==> config.mk <==
export PLATFORM = asap7
export DESIGN_NAME = riscv_alu_decoder
export DESIGN_NICKNAME = d
export VERILOG_FILES = /design/src/rtl/riscv_alu_pkg.sv /design/src/rtl/riscv_skid_buffer.sv /design/src/rtl/riscv_alu_decoder.sv
export SDC_FILE = /design/constraint.sdc
export NUM_CORES = 1
export LEC_CHECK = 0
export ABC_AREA = 1
export BUFFER_PORTS_ARGS = -buffer_cell BUFx2_ASAP7_75t_R
export CAP_MARGIN = 20
export CORE_MARGIN = 2.5
export CORE_UTILIZATION = 36
export CORNER = TC
export DETAILED_ROUTE_END_ITERATION = 7
export PLACE_DENSITY = 0.66
export SYNTH_ARGS = -nofsm -noshare
export SYNTH_HDL_FRONTEND = slang
export SYNTH_HIERARCHICAL = 1
export SYNTH_MINIMUM_KEEP_SIZE = 0
export SYNTH_SLANG_ARGS = --single-unit
==> constraint.sdc <==
# times in ps, capacitances in fF
create_clock -name clk -period 390 [get_ports clk]
set_input_delay 58.5 -clock clk [delete_from_list [all_inputs] [get_ports clk]]
set_output_delay 58.5 -clock clk [all_outputs]
set_load 1 [all_outputs]
==> src/rtl/riscv_alu_pkg.sv <==
// Shared definitions for the RV32I ALU decoder: ALU op codes, base opcodes and
// the decoded-beat payload that travels through the output skid buffer.
package riscv_alu_pkg;

  localparam int XLEN = 32;

  localparam logic [3:0] ALU_ADD  = 4'd0;
  localparam logic [3:0] ALU_SUB  = 4'd1;
  localparam logic [3:0] ALU_SLL  = 4'd2;
  localparam logic [3:0] ALU_SLT  = 4'd3;
  localparam logic [3:0] ALU_SLTU = 4'd4;
  localparam logic [3:0] ALU_XOR  = 4'd5;
  localparam logic [3:0] ALU_SRL  = 4'd6;
  localparam logic [3:0] ALU_SRA  = 4'd7;
  localparam logic [3:0] ALU_OR   = 4'd8;
  localparam logic [3:0] ALU_AND  = 4'd9;

  localparam logic [6:0] OPC_OP     = 7'b0110011;
  localparam logic [6:0] OPC_OP_IMM = 7'b0010011;
  localparam logic [6:0] OPC_LUI    = 7'b0110111;
  localparam logic [6:0] OPC_AUIPC  = 7'b0010111;

  localparam logic [6:0] F7_BASE = 7'b0000000;
  localparam logic [6:0] F7_ALT  = 7'b0100000;

  typedef struct packed {
    logic [XLEN-1:0] x;
    logic [XLEN-1:0] y;
    logic [3:0]      op;
    logic [4:0]      rd_addr;
    logic            rd_we;
    logic            illegal;
  } dec_beat_t;

endpackage

==> src/rtl/riscv_skid_buffer.sv <==
// Two-entry valid/ready skid buffer: a registered output stage plus one skid
// entry. in_ready comes straight from a flop, so upstream never sees a comb path.
module riscv_skid_buffer #(
  parameter type payload_t = logic [31:0]
) (
  input  logic     clk,
  input  logic     rst_n,
  input  logic     flush,
  input  logic     in_valid,
  output logic     in_ready,
  input  payload_t in_data,
  output logic     out_valid,
  input  logic     out_ready,
  output payload_t out_data
);

  logic     skid_valid;
  payload_t skid_data;
  logic     push;
  logic     load_out;

  assign in_ready = !skid_valid;
  assign push     = in_valid && in_ready;
  assign load_out = !out_valid || out_ready;

  // NOTE: sequential state uses non-blocking assignments so every flop samples pre-edge values.
  always_ff @(posedge clk or negedge rst_n) begin
    if (!rst_n) begin
      out_valid  <= 1'b0;
      skid_valid <= 1'b0;
      out_data   <= '0;
    end else if (flush) begin
      out_valid  <= 1'b0;
      skid_valid <= 1'b0;
    end else if (load_out) begin
      if (skid_valid) begin
        out_data   <= skid_data;
        out_valid  <= 1'b1;
        skid_valid <= 1'b0;
      end else begin
        out_valid <= push;
        if (push) out_data <= in_data;
      end
    end else if (push) begin
      skid_valid <= 1'b1;
    end
  end

  // NOTE: the skid payload is deliberately not reset; it is only observed while skid_valid is set.
  always_ff @(posedge clk) begin
    if (push && !load_out) skid_data <= in_data;
  end

endmodule

==> src/rtl/riscv_alu_decoder.sv <==
// RV32I integer decode into ALU operands/op with a registered skid-buffered output.
// Optional macro RISCV_ILLEGAL_TRAP_EN: pass illegal beats through with an illegal flag.
module riscv_alu_decoder
  import riscv_alu_pkg::*;
#(
  parameter int XLEN = 32
) (
  input  logic            clk,
  input  logic            rst_n,
  input  logic            flush,
  input  logic            in_valid,
  output logic            in_ready,
  input  logic [31:0]     instr,
  input  logic [XLEN-1:0] pc,
  input  logic [XLEN-1:0] rs1_data,
  input  logic [XLEN-1:0] rs2_data,
  output logic            out_valid,
  input  logic            out_ready,
  output logic [XLEN-1:0] alu_x,
  output logic [XLEN-1:0] alu_y,
  output logic [3:0]      alu_op,
  output logic [4:0]      rd_addr,
  output logic            rd_we
`ifdef RISCV_ILLEGAL_TRAP_EN
  ,
  output logic            illegal
`endif
);

  logic [6:0] opcode;
  logic [2:0] funct3;
  logic [6:0] funct7;
  logic       ill;
  logic       push;
  dec_beat_t  dec;
  dec_beat_t  out_beat;
  logic       unused_rs1_idx;

  assign opcode = instr[6:0];
  assign funct3 = instr[14:12];
  assign funct7 = instr[31:25];
  // Register indices are resolved upstream; only the data reaches this block.
  assign unused_rs1_idx = ^instr[19:15];

  // NOTE: every always_comb output gets a default first so no latch is inferred.
  always_comb begin
    dec         = '0;
    dec.op      = ALU_ADD;
    dec.rd_addr = instr[11:7];
    ill         = 1'b0;
    case (opcode)
      OPC_OP: begin
        dec.x = rs1_data;
        dec.y = rs2_data;
        if (funct7 == F7_ALT) ill = !(funct3 == 3'b000 || funct3 == 3'b101);
        else if (funct7 != F7_BASE) ill = 1'b1;
        case (funct3)
          3'b000: dec.op = funct7[5] ? ALU_SUB : ALU_ADD;
          3'b001: dec.op = ALU_SLL;
          3'b010: dec.op = ALU_SLT;
          3'b011: dec.op = ALU_SLTU;
          3'b100: dec.op = ALU_XOR;
          3'b101: dec.op = funct7[5] ? ALU_SRA : ALU_SRL;
          3'b110: dec.op = ALU_OR;
          3'b111: dec.op = ALU_AND;
        endcase
      end
      OPC_OP_IMM: begin
        dec.x = rs1_data;
        dec.y = {{20{instr[31]}}, instr[31:20]};
        case (funct3)
          3'b000: dec.op = ALU_ADD;
          3'b001: begin
            dec.op = ALU_SLL;
            dec.y  = {27'b0, instr[24:20]};
            ill    = funct7 != F7_BASE;
          end
          3'b010: dec.op = ALU_SLT;
          3'b011: dec.op = ALU_SLTU;
          3'b100: dec.op = ALU_XOR;
          3'b101: begin
            dec.op = instr[30] ? ALU_SRA : ALU_SRL;
            dec.y  = {27'b0, instr[24:20]};
            ill    = (funct7 != F7_BASE) && (funct7 != F7_ALT);
          end
          3'b110: dec.op = ALU_OR;
          3'b111: dec.op = ALU_AND;
        endcase
      end
      OPC_LUI: begin
        dec.y = {instr[31:12], 12'b0};
      end
      OPC_AUIPC: begin
        dec.x = pc;
        dec.y = {instr[31:12], 12'b0};
      end
      default: ill = 1'b1;
    endcase
    if (ill) begin
      dec.x  = '0;
      dec.y  = '0;
      dec.op = ALU_ADD;
    end
    dec.illegal = ill;
    dec.rd_we   = !ill && (instr[11:7] != 5'd0);
  end

`ifdef RISCV_ILLEGAL_TRAP_EN
  assign push = in_valid;
`else
  // Illegal beats still complete the input handshake but never enter the buffer.
  assign push = in_valid && !ill;
`endif

  riscv_skid_buffer #(
    .payload_t(dec_beat_t)
  ) u_skid (
    .clk      (clk),
    .rst_n    (rst_n),
    .flush    (flush),
    .in_valid (push),
    .in_ready (in_ready),
    .in_data  (dec),
    .out_valid(out_valid),
    .out_ready(out_ready),
    .out_data (out_beat)
  );

  assign alu_x   = out_beat.x;
  assign alu_y   = out_beat.y;
  assign alu_op  = out_beat.op;
  assign rd_addr = out_beat.rd_addr;
  assign rd_we   = out_beat.rd_we && !out_beat.illegal;
`ifdef RISCV_ILLEGAL_TRAP_EN
  assign illegal = out_beat.illegal;
`endif

endmodule
==> impl_metrics.toml <==
[routing]
drt_iter0_markers = 198
wl_per_cell_microns = 2.417
drc = 0
vias = 10740
viasPerCell = 6.939
drtAntennaViolNets = 0
drt_wl_total_microns = 3742
drtPass1Iterations = 4

[clock_network]
cts_tree = "done"
path_clk_slew_ps = 16
htree_levels = 4
cts.path.max_buffers = 2
clk_latency_ps = 87
cts_buffers = 17
cts_setup_buffers = 0
postCtsHoldBufs = 6
cts.repair.resized = 0
cts_sinks = 152
cts_root_buf = "BUFx4"

[floorplanning]
die_h_microns = 25.44
die_w_microns = 25.44
rows = 74
io_pins = 209
start_util = 0.3699
coreArea_sq_um = 406.8
die-area_sq_um = 647.4

[placed_design]
dp_hpwl_microns = 2812
io_buffers = 208
placed_area_sq_um = 168.9
place.gp.congestion = 0.5423

[synth]
avgSynthCellArea_sq_um = 0.1319
ys_seq_area_frac = 0.3393
synthesis.area_sq_um = 150.5
yosysWarnings = 33
postSynthCellCount = 1141
ys_ff_latch = 152
synth_cell_types = 28

[sta]
final-hold-violation-count = 0
fin_crit_ps = 352.7
rsz0062_at_grt = "no"
slew-limit-headroom = 0.3386
finalMaxSlewViolations = 0
setup-tns-final_ps = 0
setup_viol = 0
tightestPinTransition_ps = 211.7
fin_skew_ps = 5.361
finalCritPeriodShare = 0.9044
fmaxAchievable_ghz = 2.835

[setup_path]
slowest_stage = "DFFASRHQNx1"
critPathMaxStageDelay_ps = 82
startpoint_type = "register"
critPathCaptureType = "output pin"
regToRegStartpoint = "u_skid/out_valid$_DFFE_PN0P_"
reg2reg_slack_ps = 75
worst-path-max-fanout = 85
critPathKind = "reg2out"
path_cells = "BUFx6f -> BUFx2"
cp.required_ps = 332
critPathLaunch = "u_skid/skid_valid$_DFFE_PN0P_"
arrival_ps = 294
ff2ff_path_depth = 4

[pwr]
ir_drop_v = 0.002088
p_comb_frac = 0.165
p_switching_uw = 295.9
finalPower_uw = 1016
swShare = 0.2912
seqPwrFrac = 0.423
p_int_uw = 720.1
p_leak_uw = 0.1460
pwr-share-clk = 0.412
power.density_nw_per_um2 = 5827

[global_routing]
grt_max_degree = 86
gr-usage-all-layers = 0.06934
first_global_vias = 10190
grt-ovfl-total = 0
grt_pass1_wl_microns = 5681

[finish]
diodes = 0
drive_above_1_share = 0.2786
post-route-cell-area_sq_um = 174.4
fin_util = 0.4287
syn_to_final_growth_pct = 15.89
fillers = 2083
nNetsFinal = 1520

[worst_hold_path]
hp-class = "in2async"

[run]
maxCapViolCount = 0

[status]
outcome = "finished clean"
[power by group through the flow]
stage / clock, uW / sequential (uW) / combinational, uW
floorplan: 0 / 440 / 99.9
global placement: 0 / 441 / 168
detailed placement: 0 / 441 / 170
CTS: 425 / 430 / 171
global route: 440 / 430 / 180
finish: 419 / 430 / 168
[per-layer routing]
metal | vias to the layer above | wire [microns] | global-route usage
M7 | - | 0 | 0
M6 | 0 | 0 | 0
M1 | 4177 | - | -
M2 | 5878 | 1375 | 0.1406
M4 | 181 | 361 | 0.03209
M3 | 506 | 1648 | 0.1273
M5 | 0 | 358 | 0.04300
[cell usage after synthesis (all sizes together)]
| cell | count | area [sq um] |
|---|---|---|
| AO21 | 77 | 6.736 |
| NAND2 | 164 | 14.46 |
| TIEHI | 1 | 0.04374 |
| AOI211 | 20 | 3.499 |
| OR4 | 2 | 0.2041 |
| AOI21 | 35 | 4.082 |
| DFFHQN | 75 | 21.87 |
| INV | 112 | 4.913 |
| AOI22 | 11 | 1.604 |
| NOR3 | 22 | 3.528 |
| AND3 | 34 | 2.974 |
| OR2 | 1 | 0.08748 |
| OR3 | 1 | 0.08748 |
| DFFASRHQN | 77 | 29.19 |
| OAI21 | 156 | 18.20 |
| OA21 | 76 | 7.757 |
| BUF | 102 | 9.564 |
| NAND3 | 76 | 12.19 |
| NOR2 | 87 | 8.369 |
| AND2 | 12 | 1.108 |
[kinds of logic after synthesis]
logic type | count (synthesis) | synth area share
other cells | 1 | 0.0002907
compound gates | 375 | 0.2783
buf+inv | 214 | 0.09622
flops | 152 | 0.3393
simple gates | 399 | 0.2859
[critical path: cells and delay by family, from the launching register on]
| kind | cells | cell delay [ps] |
|---|---|---|
| buffers and inverters | 2 | 110 |
| DFF | 1 | 82 |
[worst paths after layout]
path | end
setup / recovery | in_ready
hold / removal | u_skid/out_data[26]$_DFFE_PN0P_
setup reg to reg | u_skid/out_data[20]$_DFFE_PN0P_
hold reg to reg | u_skid/skid_data[3]$_DFFE_PP_
max in group asynchronous | u_skid/out_data[9]$_DFFE_PN0P_
min in group clk | u_skid/out_valid$_DFFE_PN0P_
[area by class of cell]
type,instances,area (sq um),share of cell area
tie,77,3.368,0.01931
clock buffer,23,4.243,0.02433
inverter,112,4.913,0.02818
timing repair buffer,253,20.83,0.1195
clock inverter,9,0.7582,0.004348
sequential,152,51.06,0.2928
tap,148,4.316,0.02475
multi-input combinational,774,84.88,0.4868
[flip-flops by register name, indices dropped and copies added (netlist names)]
| register | count |
|---|---|
| u_skid/out_valid | 1 |
| u_skid/skid_data | 75 |
| u_skid/skid_valid | 1 |
| u_skid/out_data | 75 |
[stage by stage]
| stage | hold WS (ps) | worst slack, ps | std cells |
|---|---|---|---|
| 2_1_floorplan | 37.34 | 15.57 | 1217 |
| 3_3_place_gp | 61.04 | 12.03 | 1510 |
| 3_5_place_dp | 61.62 | 10.15 | 1510 |
| 4_1_cts | 5.110 | 33.48 | 1548 |
| 5_1_grt | 2.093 | 19.48 | 1548 |
| 6_report | 5.542 | 37.30 | 1548 |
[placed cells by master (no fill, tap or decap), types with 2 or more instances in the layout]
cell type,count
BUFx24,2
DFFASRHQNx1,77
BUFx3,21
DFFHQNx1,75
NAND3x1,76
NOR2x1,74
INVx4,3
INVx5,2
NAND2x2,2
NOR3x1,22
AND3x1,34
NAND2x1,162
AOI21x1,35
OR4x1,2
AO21x1,77
AND2x2,11
BUFx2,215
BUFx10,21
OAI21x1,156
AOI22x1,11
BUFx6f,15
NOR2x2,13
OA21x2,76
TIEHIx1,77
AOI211x1,20
INVx1,111
INVx3,4
Note: power is estimated with default switching activity, not from simulation.
